===== config.mk =====
export PLATFORM = ihp-sg13g2
export DESIGN_NAME = operand_select_stage_flat
export DESIGN_NICKNAME = d
export VERILOG_FILES = /design/src/rtl/operand_select_stage_if.sv /design/src/rtl/operand_select_stage.sv /design/src/flat_wrapper.sv
export SDC_FILE = /design/constraint.sdc
export NUM_CORES = 1
export LEC_CHECK = 0
export BUFFER_PORTS_ARGS = -buffer_cell sg13g2_buf_2
export CAP_MARGIN = 20
export CORE_ASPECT_RATIO = 0.9
export CORE_MARGIN = 20
export CORE_UTILIZATION = 50
export CTS_CLUSTER_DIAMETER = 40
export DETAILED_ROUTE_END_ITERATION = 10
export GPL_ROUTABILITY_DRIVEN = 0
export PLACE_DENSITY = 0.84
export SYNTH_ARGS = -nofsm -noshare
export SYNTH_HDL_FRONTEND = slang
export SYNTH_SLANG_ARGS = --single-unit

===== constraint.sdc =====
create_clock -name clk -period 1.1 [get_ports clk]
set_clock_uncertainty 0.15 [all_clocks]
set_input_delay 0.055 -clock clk [delete_from_list [all_inputs] [get_ports clk]]
set_output_delay 0.055 -clock clk [all_outputs]
set_load 0.02 [all_outputs]

===== src/rtl/operand_select_stage_if.sv =====
// rtl/operand_select_stage_if.sv - handshake and operand bus for operand_select_stage
interface operand_select_stage_if #(
    parameter int IN_W    = 16,
    parameter int OUT_W   = 32,
    parameter int NUM_SRC = 4
);
    localparam int SEL_W = $clog2(NUM_SRC);

    logic                     in_valid;
    logic                     in_ready;
    logic [NUM_SRC*OUT_W-1:0] src_flat;
    logic [SEL_W-1:0]         sel_a;
    logic [SEL_W-1:0]         sel_b;
    logic                     use_imm;
    logic [IN_W-1:0]          imm;
    logic [1:0]               ext_mode;
    logic                     out_valid;
    logic                     out_ready;
    logic [OUT_W-1:0]         out_a;
    logic [OUT_W-1:0]         out_b;
    logic [15:0]              xfer_cnt;
    logic                     sel_err;

    // Producer/consumer side surrounding the stage
    modport master (
        output in_valid, src_flat, sel_a, sel_b, use_imm, imm, ext_mode, out_ready,
        input  in_ready, out_valid, out_a, out_b, xfer_cnt, sel_err
    );

    // The stage itself
    modport slave (
        input  in_valid, src_flat, sel_a, sel_b, use_imm, imm, ext_mode, out_ready,
        output in_ready, out_valid, out_a, out_b, xfer_cnt, sel_err
    );
endinterface


===== src/rtl/operand_select_stage.sv =====
// rtl/operand_select_stage.sv - operand select/extend stage with 2-entry skid buffer; optional OPSEL_SELERR_EN
module operand_select_stage #(
    parameter int IN_W    = 16,
    parameter int OUT_W   = 32,
    parameter int NUM_SRC = 4
) (
    input  logic                   clk,
    input  logic                   rst_n,
    operand_select_stage_if.slave  bus
);
    logic [OUT_W-1:0] imm_ext;
    logic [OUT_W-1:0] a_val;
    logic [OUT_W-1:0] b_src;
    logic [OUT_W-1:0] b_val;

    logic             main_valid;
    logic [OUT_W-1:0] main_a;
    logic [OUT_W-1:0] main_b;
    logic             skid_valid;
    logic [OUT_W-1:0] skid_a;
    logic [OUT_W-1:0] skid_b;
    logic             in_ready_r;
    logic [15:0]      xfer_cnt_r;
    logic             in_fire;
    logic             out_fire;

    generate
        if (IN_W == OUT_W) begin : g_full
            // Immediate already fills the operand; every mode passes it through
            assign imm_ext = bus.imm;
        end else begin : g_ext
            // Immediate extension; reserved mode falls back to sign extension
            always_comb begin
                case (bus.ext_mode)
                    2'b01:   imm_ext = {{(OUT_W-IN_W){1'b0}}, bus.imm};
                    2'b10:   imm_ext = {bus.imm, {(OUT_W-IN_W){1'b0}}};
                    default: imm_ext = {{(OUT_W-IN_W){bus.imm[IN_W-1]}}, bus.imm};
                endcase
            end
        end
    endgenerate

    // Source muxes; an out-of-range select matches no source and yields zero
    always_comb begin
        a_val = '0;
        b_src = '0;
        for (int k = 0; k < NUM_SRC; k++) begin
            if (int'(bus.sel_a) == k) a_val = bus.src_flat[k*OUT_W +: OUT_W];
            if (int'(bus.sel_b) == k) b_src = bus.src_flat[k*OUT_W +: OUT_W];
        end
    end

    assign b_val    = bus.use_imm ? imm_ext : b_src;
    assign in_fire  = bus.in_valid && in_ready_r;
    assign out_fire = main_valid && bus.out_ready;

    // Skid buffer: main drives the outputs, skid catches a beat while main is held
    always_ff @(posedge clk) begin
        if (!rst_n) begin
            main_valid <= 1'b0;
            main_a     <= '0;
            main_b     <= '0;
            skid_valid <= 1'b0;
            skid_a     <= '0;
            skid_b     <= '0;
            in_ready_r <= 1'b1;
            xfer_cnt_r <= '0;
        end else begin
            if (out_fire) xfer_cnt_r <= xfer_cnt_r + 16'd1;
            if (skid_valid) begin
                // in_ready is low here, so only draining can happen
                if (out_fire) begin
                    main_a     <= skid_a;
                    main_b     <= skid_b;
                    skid_valid <= 1'b0;
                    in_ready_r <= 1'b1;
                end
            end else if (in_fire) begin
                if (!main_valid || out_fire) begin
                    main_valid <= 1'b1;
                    main_a     <= a_val;
                    main_b     <= b_val;
                end else begin
                    skid_valid <= 1'b1;
                    skid_a     <= a_val;
                    skid_b     <= b_val;
                    in_ready_r <= 1'b0;
                end
            end else if (out_fire) begin
                main_valid <= 1'b0;
            end
        end
    end

    assign bus.in_ready  = in_ready_r;
    assign bus.out_valid = main_valid;
    assign bus.out_a     = main_a;
    assign bus.out_b     = main_b;
    assign bus.xfer_cnt  = xfer_cnt_r;

`ifdef OPSEL_SELERR_EN
    logic sel_err_r;
    logic sel_bad;

    assign sel_bad = (int'(bus.sel_a) >= NUM_SRC) ||
                     (!bus.use_imm && (int'(bus.sel_b) >= NUM_SRC));

    // Sticky flag for any accepted beat carrying an out-of-range select
    always_ff @(posedge clk) begin
        if (!rst_n) begin
            sel_err_r <= 1'b0;
        end else if (in_fire && sel_bad) begin
            sel_err_r <= 1'b1;
        end
    end

    assign bus.sel_err = sel_err_r;
`else
    assign bus.sel_err = 1'b0;
`endif
endmodule

===== src/flat_wrapper.sv =====
// flat-port wrapper written by rule: the top's interface ports become plain ports
module operand_select_stage_flat 
#(
    parameter int IN_W    = 16,
    parameter int OUT_W   = 32,
    parameter int NUM_SRC = 4
)
  (clk, rst_n, bus_in_valid, bus_src_flat, bus_sel_a, bus_sel_b, bus_use_imm, bus_imm, bus_ext_mode, bus_out_ready, bus_in_ready, bus_out_valid, bus_out_a, bus_out_b, bus_xfer_cnt, bus_sel_err);
  operand_select_stage_if #(.IN_W(IN_W), .OUT_W(OUT_W), .NUM_SRC(NUM_SRC)) bus_i ();
  input  logic clk;
  input  logic rst_n;
  input wire logic [$bits(bus_i.in_valid)-1:0] bus_in_valid;
  input wire logic [$bits(bus_i.src_flat)-1:0] bus_src_flat;
  input wire logic [$bits(bus_i.sel_a)-1:0] bus_sel_a;
  input wire logic [$bits(bus_i.sel_b)-1:0] bus_sel_b;
  input wire logic [$bits(bus_i.use_imm)-1:0] bus_use_imm;
  input wire logic [$bits(bus_i.imm)-1:0] bus_imm;
  input wire logic [$bits(bus_i.ext_mode)-1:0] bus_ext_mode;
  input wire logic [$bits(bus_i.out_ready)-1:0] bus_out_ready;
  output wire logic [$bits(bus_i.in_ready)-1:0] bus_in_ready;
  output wire logic [$bits(bus_i.out_valid)-1:0] bus_out_valid;
  output wire logic [$bits(bus_i.out_a)-1:0] bus_out_a;
  output wire logic [$bits(bus_i.out_b)-1:0] bus_out_b;
  output wire logic [$bits(bus_i.xfer_cnt)-1:0] bus_xfer_cnt;
  output wire logic [$bits(bus_i.sel_err)-1:0] bus_sel_err;
  assign bus_i.in_valid = bus_in_valid;
  assign bus_i.src_flat = bus_src_flat;
  assign bus_i.sel_a = bus_sel_a;
  assign bus_i.sel_b = bus_sel_b;
  assign bus_i.use_imm = bus_use_imm;
  assign bus_i.imm = bus_imm;
  assign bus_i.ext_mode = bus_ext_mode;
  assign bus_i.out_ready = bus_out_ready;
  assign bus_in_ready = bus_i.in_ready;
  assign bus_out_valid = bus_i.out_valid;
  assign bus_out_a = bus_i.out_a;
  assign bus_out_b = bus_i.out_b;
  assign bus_xfer_cnt = bus_i.xfer_cnt;
  assign bus_sel_err = bus_i.sel_err;
  operand_select_stage #(.IN_W(IN_W), .OUT_W(OUT_W), .NUM_SRC(NUM_SRC)) u_core (.clk(clk), .rst_n(rst_n), .bus(bus_i));
endmodule

==> impl_metrics.csv, run 1 <==
group,metric,value,unit
outcome,status,"finished, violations left",
outcome,violations,"negative hold slack, max-fanout violations, negative setup slack",
floorplan,die_area,49400,sq um
floorplan,die_width,232,microns
worst_setup_path,startpoint,"u_core.bus.in_ready",
timing,fin_crit,1530,ps
worst_setup_path,reg2reg_depth,8,
worst_setup_path,cp-end-kind,"flip-flop",
power_and_ir_drop,p_int,14.1,mW
timing,slew_violations,0,
timing,fmax,652,MHz
finish,syn_to_final_growth,71.4,%
timing,fin_crit_sh,139,%
detailed_routing,wl_per_cell,48.1,microns
timing,relSlewSlack,83.9,%
worst_setup_path,cp_slowest_cell,"dfrbpq_2",
placed_design,hpwl,39600,microns
timing,drv_fanout,1,
global_routing,grt_pass1_wl,103000,microns
global_routing,antenna_found_initial,0,
finish,n_antenna_cell,0,
detailed_routing,ant_nets,0,
clock_tree,cts.htree.levels,5,
timing,hold_viol,2,
detailed_routing,topRoutingLayerUsed,"Metal5",
worst_setup_path,required,1180,ps
worst_setup_path,critPathArrivalTime,1610,ps
global_routing,grt_pass1_vias,11889,
power_and_ir_drop,p_per_area,660,nW/um^2
worst_setup_path,crit_fanout,5,
clock_tree,cts-root-buf,"buf_8",
clock_tree,path_clk_slew,30,ps
logic_synthesis,yosysUniqueCellTypes,33,
timing,rsz0062_at_grt,"yes",
power_and_ir_drop,peakVddDrop,0.0154,V
worst_setup_path,slowest_delay,200,ps
detailed_routing,drtIter0Drc,2008,
worst_setup_path,critical-path-top-delay-family,"buffers and inverters",
floorplan,start_util,51.0,%
timing,setup_tns,-37310,ps
finish,final_cell_mix,"buf_2 (285), dlygate4sd3_1 (153), tiehi (147)",
worst_hold_path,min_path_type,"in -> reg",
clock_tree,clk_latency,390,ps
floorplan,io_pins,238,
worst_setup_path,rr_endpoint,"u_core.bus.out_b[20]",
placed_design,portBuffers,236,
detailed_routing,drt_first_pass_iters,5,
worst_setup_path,cp_num_cells,8,
worst_setup_path,cp-start-kind,"flip-flop",
floorplan,die_h,213,microns
detailed_routing,wl_metal4,20900,microns
flow_run,maxCapViolCount,0,
logic_synthesis,ys_seq_elements,147,
finish,drive_above_1_share,32.3,%
logic_synthesis,yosysSeqAreaShare,43.4,%
detailed_routing,wl_metal2,34500,microns
worst_setup_path,r2r_start,"u_core.bus.in_ready",
logic_synthesis,synth-main-ff-cell,"dfrbpq_1",
global_routing,overflow,0,
timing,setup_viol,146,
global_routing,track_usage,19.1,%
placed_design,placed_cell_area,21600,sq um
worst_setup_path,crit_type,"reg -> reg",
finish,final_common_cell,"buf_2",
detailed_routing,wl_metal3,30400,microns
worst_setup_path,ff2ff_setup_slack,-430,ps
timing,setup_slack,-434,ps
detailed_routing,routed-via-count,13839,
worst_setup_path,critPathBufInv,4,
logic_synthesis,avgSynthCellArea,16.4,sq um
detailed_routing,drc_errors,0,
clock_tree,clock-sinks,147,
placed_design,place_ws,-425,ps
worst_setup_path,crit_end,"u_core.bus.out_b[20]",
logic_synthesis,synthesis.area,16600,sq um
floorplan,core-area,32600,sq um
clock_tree,cts_max_path_buffers,3,
clock_tree,cts_tree,"built",
power_and_ir_drop,p_seq_share,42.2,%
timing,fin_hold_ws,-102,ps
power_and_ir_drop,p_sw_share,24.9,%
detailed_routing,via_per_inst,7.67,
logic_synthesis,synth.yosys.warnings,1,
finish,nNetsFinal,1948,
floorplan,placementRows,45,
global_routing,grt_max_degree,17,
finish,fin_area,28500,sq um
floorplan,num_tap_cells,0,
timing,tightest_slew,404,ps
clock_tree,hold_buffers,153,
power_and_ir_drop,power,18.8,mW
power_and_ir_drop,power.switching,4.68,mW
power_and_ir_drop,combPwrFrac,21.5,%
clock_tree,cts_buffers,49,
detailed_routing,drt_wl_total,86700,microns
power_and_ir_drop,p_leak,662,nW
power_and_ir_drop,pwr-share-clk,36.3,%
worst_setup_path,crit_chain,"nand3b_1 > buf_2 > a21oi_2 > buf_1 > nand3_1 > buf_4 > buf_8 > o21ai_1",
logic_synthesis,synthCells,1011,
[routing by layer]
| layer | vias to the layer above | GRT usage, % |
|---|---|---|
| Metal1 | 5178 | - |
| Metal2 | 6466 | 47.2 |
| Metal3 | 2011 | 24.3 |
| Metal4 | 184 | 8.53 |
| Metal5 | - | 0.104 |
[flip-flops by register name, indices dropped and copies added (netlist names)]
name,flops
u_core.bus.out_a,32
u_core.bus.out_b,32
u_core.skid_a,32
u_core.skid_b,32
u_core.bus.xfer_cnt,16
u_core.bus.in_ready,1
u_core.bus.out_valid,1
u_core.skid_valid,1
[worst register-to-register path, delay by kind of cell, from the launching register on]
kind            cells  stage delay (ps)
buf+inv             4              460
compound gates      2              310
simple gates        2              250
flops               1              200
[repair_timing]
item                                   in CTS  in global routing
setup buffers                              17                 48
pin swaps                                  47                 45
setup endpoints to repair                 139                143
resized for setup                         137                146
endpoints found under the hold margin     134                  2
[cell type report]
type                    instances  area (sq um)
fillers                       683          4110
multi-input cells             738          8780
clock buffers                  50          1510
flip-flops and latches        147          7220
inverters                      19           105
tie cells                     148          1070
clock inverters                13          70.8
repair buffers                690          9710
[kinds of logic (layout without fill, tap and decap cells)]
kind of cell	Yosys count	after routing	share of synthesized area, %
other	2	148	0.0874
AO/OA/AOI/OAI	258	258	14.4
XOR/XNOR	10	10	0.874
flip-flops	147	147	43.4
multiplexers	82	82	12.8
AND/OR/NAND/NOR	388	388	21.0
buffers and inverters	124	772	7.47
[cells in the mapped netlist (34+ instances only)]
| library cell | instances | area (sq um) |
|---|---|---|
| a21oi_1 | 149 | 1350 |
| and2_1 | 34 | 308 |
| buf_1 | 35 | 254 |
| buf_2 | 41 | 372 |
| dfrbpq_1 | 147 | 7200 |
| mux2_1 | 50 | 907 |
| nand2_1 | 86 | 624 |
| nand2b_1 | 65 | 590 |
| nand3_1 | 55 | 499 |
| nor2_1 | 42 | 305 |
| o21ai_1 | 89 | 807 |
[how the worst min path moves through the flow]
| stage | slack (ps) | depth (start not counted) | endpoint | start |
|---|---|---|---|---|
| after floorplan | 90 | 0 | bus_xfer_cnt[8] | u_core.bus.xfer_cnt[8] |
| after global placement | 130 | 2 | u_core.bus.out_b[15] | u_core.bus.out_b[15] |
| after detailed placement | 140 | 2 | u_core.skid_a[29] | u_core.skid_a[29] |
| after CTS | -190 | 4 | u_core.bus.in_ready | bus_in_valid |
| after global routing | -110 | 4 | u_core.bus.out_valid | bus_in_valid |
| final | -100 | 4 | u_core.bus.out_valid | bus_in_valid |
[through the flow]
stage / cells / utilization (%)
2_1_floorplan: 1157 / -
4_1_cts: 1770 / 82.7
6_report: 1805 / 87.4
3_5_place_dp: 1537 / 66.2
3_3_place_gp: 1535 / 66.1
5_1_grt: 1805 / 87.4
[power by group through the flow]
stage          clock network (mW)  logic [mW]  registers (mW)
2_1_floorplan                   0        1.29            8.03
3_3_place_gp                    0        2.35            7.91
3_5_place_dp                    0        2.41            7.92
4_1_cts                      6.34        3.09            7.87
6_report                     6.81        4.04            7.93
5_1_grt                      6.93        4.11            7.94
Power figures use the tool's default switching activity.
==> run 2, diff against run 1 <==
- CORE_UTILIZATION: 50 -> 45
- PLACE_DENSITY: 0.84 -> 0.78
==> impl_metrics.csv, run 2 (synthesis results as in run 1) <==
group,metric,value,unit
outcome,status,"finished, violations left",
outcome,violations,"max-fanout violations, negative setup slack",
global_routing,grt_max_degree,17,
worst_hold_path,whs_path_depth,4,
worst_setup_path,reg2reg_depth,8,
detailed_routing,wl_metal4,15700,microns
placed_design,hpwl,39400,microns
placed_design,dp_cells,1539,
detailed_routing,wl_metal2,33200,microns
flow_run,maxCapViolCount,0,
power_and_ir_drop,p_leak,851,nW
power_and_ir_drop,peakVddDrop,0.0149,V
detailed_routing,drtIter0Drc,1746,
detailed_routing,drc_errors,0,
timing,rsz0062_at_grt,"yes",
global_routing,antenna_found_initial,0,
floorplan,core-area,35900,sq um
timing,fin_crit_sh,131,%
detailed_routing,ant_nets,0,
global_routing,overflow,0,
worst_hold_path,min_to,"u_core.bus.out_a[5]",
worst_setup_path,required,1200,ps
finish,final_common_cell,"buf_2",
timing,drv_fanout,1,
floorplan,die_h,222,microns
clock_tree,cts.htree.levels,5,
worst_setup_path,cp-end-kind,"flip-flop",
power_and_ir_drop,power,18.4,mW
floorplan,die_width,242,microns
finish,n_antenna_cell,0,
detailed_routing,routed-via-count,13094,
finish,drive_above_1_share,32.0,%
floorplan,placementRows,47,
finish,syn_to_final_growth,69.7,%
finish,nNetsFinal,1935,
worst_setup_path,r2r_start,"u_core.skid_valid",
timing,fin_hold_ws,23.8,ps
timing,setup_slack,-342,ps
timing,relSlewSlack,85.0,%
detailed_routing,drt_first_pass_iters,7,
clock_tree,clock-sinks,147,
timing,slew_violations,0,
finish,instances_no_fill,1793,
worst_setup_path,crit_type,"reg -> reg",
timing,hold_viol,0,
timing,setup_viol,144,
timing,fmax,694,MHz
clock_tree,cts_tree,"built",
global_routing,track_usage,15.6,%
finish,fin_area,28200,sq um
worst_setup_path,ff2ff_setup_slack,-340,ps
floorplan,io_pins,238,
worst_hold_path,hp-start,"bus_src_flat[37]",
finish,utilization,78.5,%
worst_setup_path,cp-start-kind,"flip-flop",
timing,tightest_slew,375,ps
power_and_ir_drop,p_per_area,653,nW/um^2
global_routing,grt_pass1_vias,11335,
clock_tree,clk_latency,390,ps
worst_setup_path,crit_fanout,8,
floorplan,num_tap_cells,0,
placed_design,placed_cell_area,21700,sq um
finish,final_cell_mix,"buf_2 (285), dlygate4sd3_1 (149), tiehi (147)",
global_routing,grt_pass1_wl,92700,microns
clock_tree,cts_max_path_buffers,3,
clock_tree,path_clk_slew,30,ps
placed_design,portBuffers,236,
clock_tree,cts-root-buf,"buf_8",
floorplan,start_util,46.3,%
detailed_routing,via_per_inst,7.30,
worst_setup_path,rr_endpoint,"u_core.skid_b[12]",
worst_hold_path,min_path_type,"in -> reg",
floorplan,die_area,53900,sq um
timing,fin_crit,1440,ps
clock_tree,cts_buffers,49,
detailed_routing,wl_metal3,28300,microns
detailed_routing,drt_wl_total,77700,microns
detailed_routing,wl_per_cell,43.3,microns
worst_setup_path,critPathArrivalTime,1540,ps
run 2: cell count changes in the layout (fill, tap and decap cells not counted), sizes merged:
cell and delta:
buf -8, dlygate4sd3 -4
run 2: timing repair:
item / CTS / global route
hold buffers: 147 / 2
hold endpoints to repair: 125 / 3
gates resized for setup: 111 / 142
setup endpoints to repair: 142 / 147
setup buffers: 14 / 31
pin swaps: 45 / 53
run 2: stage by stage:
stage | TNS, ps | setup slack [ps]
after floorplan | -8050 | -105
after global placement | -15740 | -235
after detailed placement | -19050 | -244
after CTS | -14210 | -164
after global routing | -39420 | -388
final | -33170 | -342
run 2: critical path: stages (launching register included):
cell	delay (ps)
dfrbpq_2	190
nand3b_1	140
buf_2	120
nor3_2	120
buf_8	150
buf_16	110
buf_16	70
nand3_1	110
nor2b_1	140
run 2: worst max path at each step:
stage | startpoint | to
final | u_core.skid_valid | u_core.skid_b[12]
after global routing | u_core.skid_valid | u_core.skid_b[12]
after CTS | u_core.skid_valid | u_core.bus.out_b[21]
after detailed placement | bus_sel_b[1] | u_core.skid_b[22]
after global placement | bus_sel_b[0] | u_core.skid_b[22]
after floorplan | u_core.bus.out_valid | u_core.bus.xfer_cnt[12]
run 2: routing by layer:
| metal | GRT usage, % | up-vias | share of wire (%) |
|---|---|---|---|
| Metal1 | - | 5149 | - |
| Metal2 | 39.9 | 6175 | 43 |
| Metal3 | 21.4 | 1701 | 36 |
| Metal4 | 3.67 | 69 | 20 |
| Metal5 | 0 | - | 0.68 |
run 2: report_power, final:
| part | switching [mW] | internal (mW) |
|---|---|---|
| registers | 0.198 | 7.71 |
| clock network | 2.28 | 4.38 |
| logic | 1.86 | 1.98 |
run 2: cell type report:
cell class                      count  area [sq um]
Clock inverter                     13          70.8
Timing Repair Buffer              677          9390
Clock buffer                       51          1520
Fill cell                        1089          7720
Multi-Input combinational cell    738          8790
Inverter                           19           109
Tie cell                          148          1070
Sequential cell                   147          7220
==> run 3, diff against run 2 <==
- CORE_UTILIZATION: 45 -> 40
- PLACE_DENSITY: 0.78 -> 0.71
==> impl_metrics.csv, run 3 (synthesis results as in run 1) <==
group,metric,value,unit
global_routing,antenna_found_initial,0,
clock_tree,cts_tree,"built",
worst_hold_path,min_path_type,"in -> reg",
timing,slew_violations,0,
power_and_ir_drop,pwr-share-clk,36.4,%
placed_design,hpwl,40700,microns
floorplan,start_util,40.9,%
detailed_routing,wl_per_cell,36.6,microns
detailed_routing,ant_nets,0,
clock_tree,cts-root-buf,"buf_8",
finish,multi_input_area,8620,sq um
worst_setup_path,critPathArrivalTime,1470,ps
outcome,status,"finished, violations left",
global_routing,track_usage,12.4,%
timing,drv_fanout,1,
flow_run,maxCapViolCount,0,
detailed_routing,routed-via-count,11581,
detailed_routing,drt_first_pass_iters,5,
global_routing,grt_pass1_vias,10672,
timing,rsz0062_at_grt,"yes",
timing,setup_viol,143,
finish,seqCellArea,7220,sq um
clock_tree,cts_buffers,49,
timing,fin_crit,1380,ps
finish,final_cell_mix,"buf_2 (287), tiehi (147), dfrbpq_1 (138)",
detailed_routing,drtIter0Drc,1404,
timing,fmax,725,MHz
finish,final_common_cell,"buf_2",
floorplan,die_area,59400,sq um
worst_setup_path,cp-end-kind,"flip-flop",
worst_hold_path,min_to,"u_core.skid_a[27]",
power_and_ir_drop,combPwrFrac,19.5,%
timing,tightest_slew,311,ps
worst_setup_path,cp-start-kind,"flip-flop",
outcome,violations,"max-fanout violations, negative setup slack",
power_and_ir_drop,power.switching,3.95,mW
detailed_routing,drt_wl_total,64600,microns
global_routing,grt_max_degree,17,
floorplan,die_width,255,microns
power_and_ir_drop,p_seq_share,44.1,%
worst_setup_path,rr_endpoint,"u_core.skid_a[8]",
finish,drive_above_1_share,31.2,%
worst_hold_path,hp-start,"bus_src_flat[91]",
timing,setup_slack,-279,ps
floorplan,io_pins,238,
finish,nNetsFinal,1910,
timing,fin_crit_sh,125,%
finish,syn_to_final_growth,65.5,%
worst_setup_path,ff2ff_setup_slack,-280,ps
power_and_ir_drop,p_int,13.9,mW
worst_setup_path,r2r_start,"u_core.skid_valid",
power_and_ir_drop,peakVddDrop,0.0174,V
global_routing,grtUsagemetal3,17.6,%
detailed_routing,via_per_inst,6.55,
finish,layout.filler_cells,1709,
floorplan,num_tap_cells,0,
detailed_routing,drc_errors,0,
global_routing,grt_pass1_wl,82800,microns
clock_tree,path_clk_slew,30,ps
placed_design,portBuffers,236,
power_and_ir_drop,p_per_area,649,nW/um^2
worst_setup_path,required,1190,ps
placed_design,place_ws,-231,ps
floorplan,core-area,40600,sq um
clock_tree,cts.htree.levels,5,
global_routing,overflow,0,
global_routing,grt_use_metal2,31.8,%
worst_hold_path,whs_path_depth,4,
finish,n_antenna_cell,0,
clock_tree,clk_latency,380,ps
worst_setup_path,crit_type,"reg -> reg",
worst_setup_path,crit_fanout,8,
clock_tree,cts_max_path_buffers,3,
floorplan,die_h,233,microns
timing,fin_hold_ws,17.3,ps
worst_setup_path,reg2reg_depth,8,
floorplan,placementRows,50,
timing,hold_viol,0,
finish,utilization,67.8,%
timing,relSlewSlack,87.6,%
power_and_ir_drop,p_leak,1130,nW
clock_tree,clock-sinks,147,
power_and_ir_drop,p_sw_share,22.1,%
global_routing,busiest_layer,"Metal2",
global_routing,metal4_usage,1.87,%
==> run 3: repair_timing <==
item | 4_1_cts | 5_1_grt
pin swaps | 38 | 55
setup buffers | 18 | 13
setup endpoints to repair | 142 | 145
gates resized for setup | 92 | 127
hold buffers | 115 | 6
endpoints found under the hold margin | 113 | 4
==> run 3: worst max-delay path by stage <==
stage	slack [ps]	to	cells past startpoint	start
floorplan	-100	u_core.bus.xfer_cnt[12]	7	u_core.bus.out_valid
CTS	-200	u_core.bus.out_b[28]	8	u_core.skid_valid
detailed placement	-230	u_core.skid_b[31]	8	u_core.skid_valid
global placement	-200	u_core.skid_b[4]	8	u_core.skid_valid
finish	-280	u_core.skid_a[8]	8	u_core.skid_valid
global route	-350	u_core.skid_a[8]	8	u_core.skid_valid
==> run 3: critical path, cell delays in order, from the launching register on <==
cell and delay (ps):
dfrbpq_1 190, nand3b_1 140, buf_2 110, nor3_2 140, buf_8 160, buf_16 110, buf_16 70, nand2b_1 90
a21oi_1 80
==> run 3: area by class of cell <==
class	count	area share, %
flip-flops and latches	147	26.3
clock buffers	50	5.50
multi-input cells	738	31.4
inverters	19	0.396
repair buffers	652	32.3
clock inverters	13	0.257
tie cells	148	3.91
==> run 3: power groups by stage <==
| stage | clock network [mW] | logic (mW) | registers, mW |
|---|---|---|---|
| 2_1_floorplan | 0 | 1.29 | 8.03 |
| 3_3_place_gp | 0 | 2.46 | 7.91 |
| 3_5_place_dp | 0 | 2.48 | 7.91 |
| 4_1_cts | 6.37 | 3.09 | 7.86 |
| 5_1_grt | 6.72 | 3.65 | 7.89 |
| 6_report | 6.49 | 3.48 | 7.87 |
==> run 3: layer usage <==
metal / up-vias / wire, microns
Metal5: - / 152
Metal4: 30 / 8940
Metal3: 1045 / 24400
Metal2: 5408 / 31100
Metal1: 5098 / -
==> run 3: per-stage QoR <==
stage               cell area, sq um  power [mW]  TNS, ps  cells
finish                         27500        17.8   -28150   1767
global route                   27500        18.3   -38870   1767
CTS                            26200        17.3   -17640   1751
detailed placement             21800        10.4   -20320   1556
global placement               21800        10.4   -15890   1556
floorplan                      18100        9.32    -8050   1157
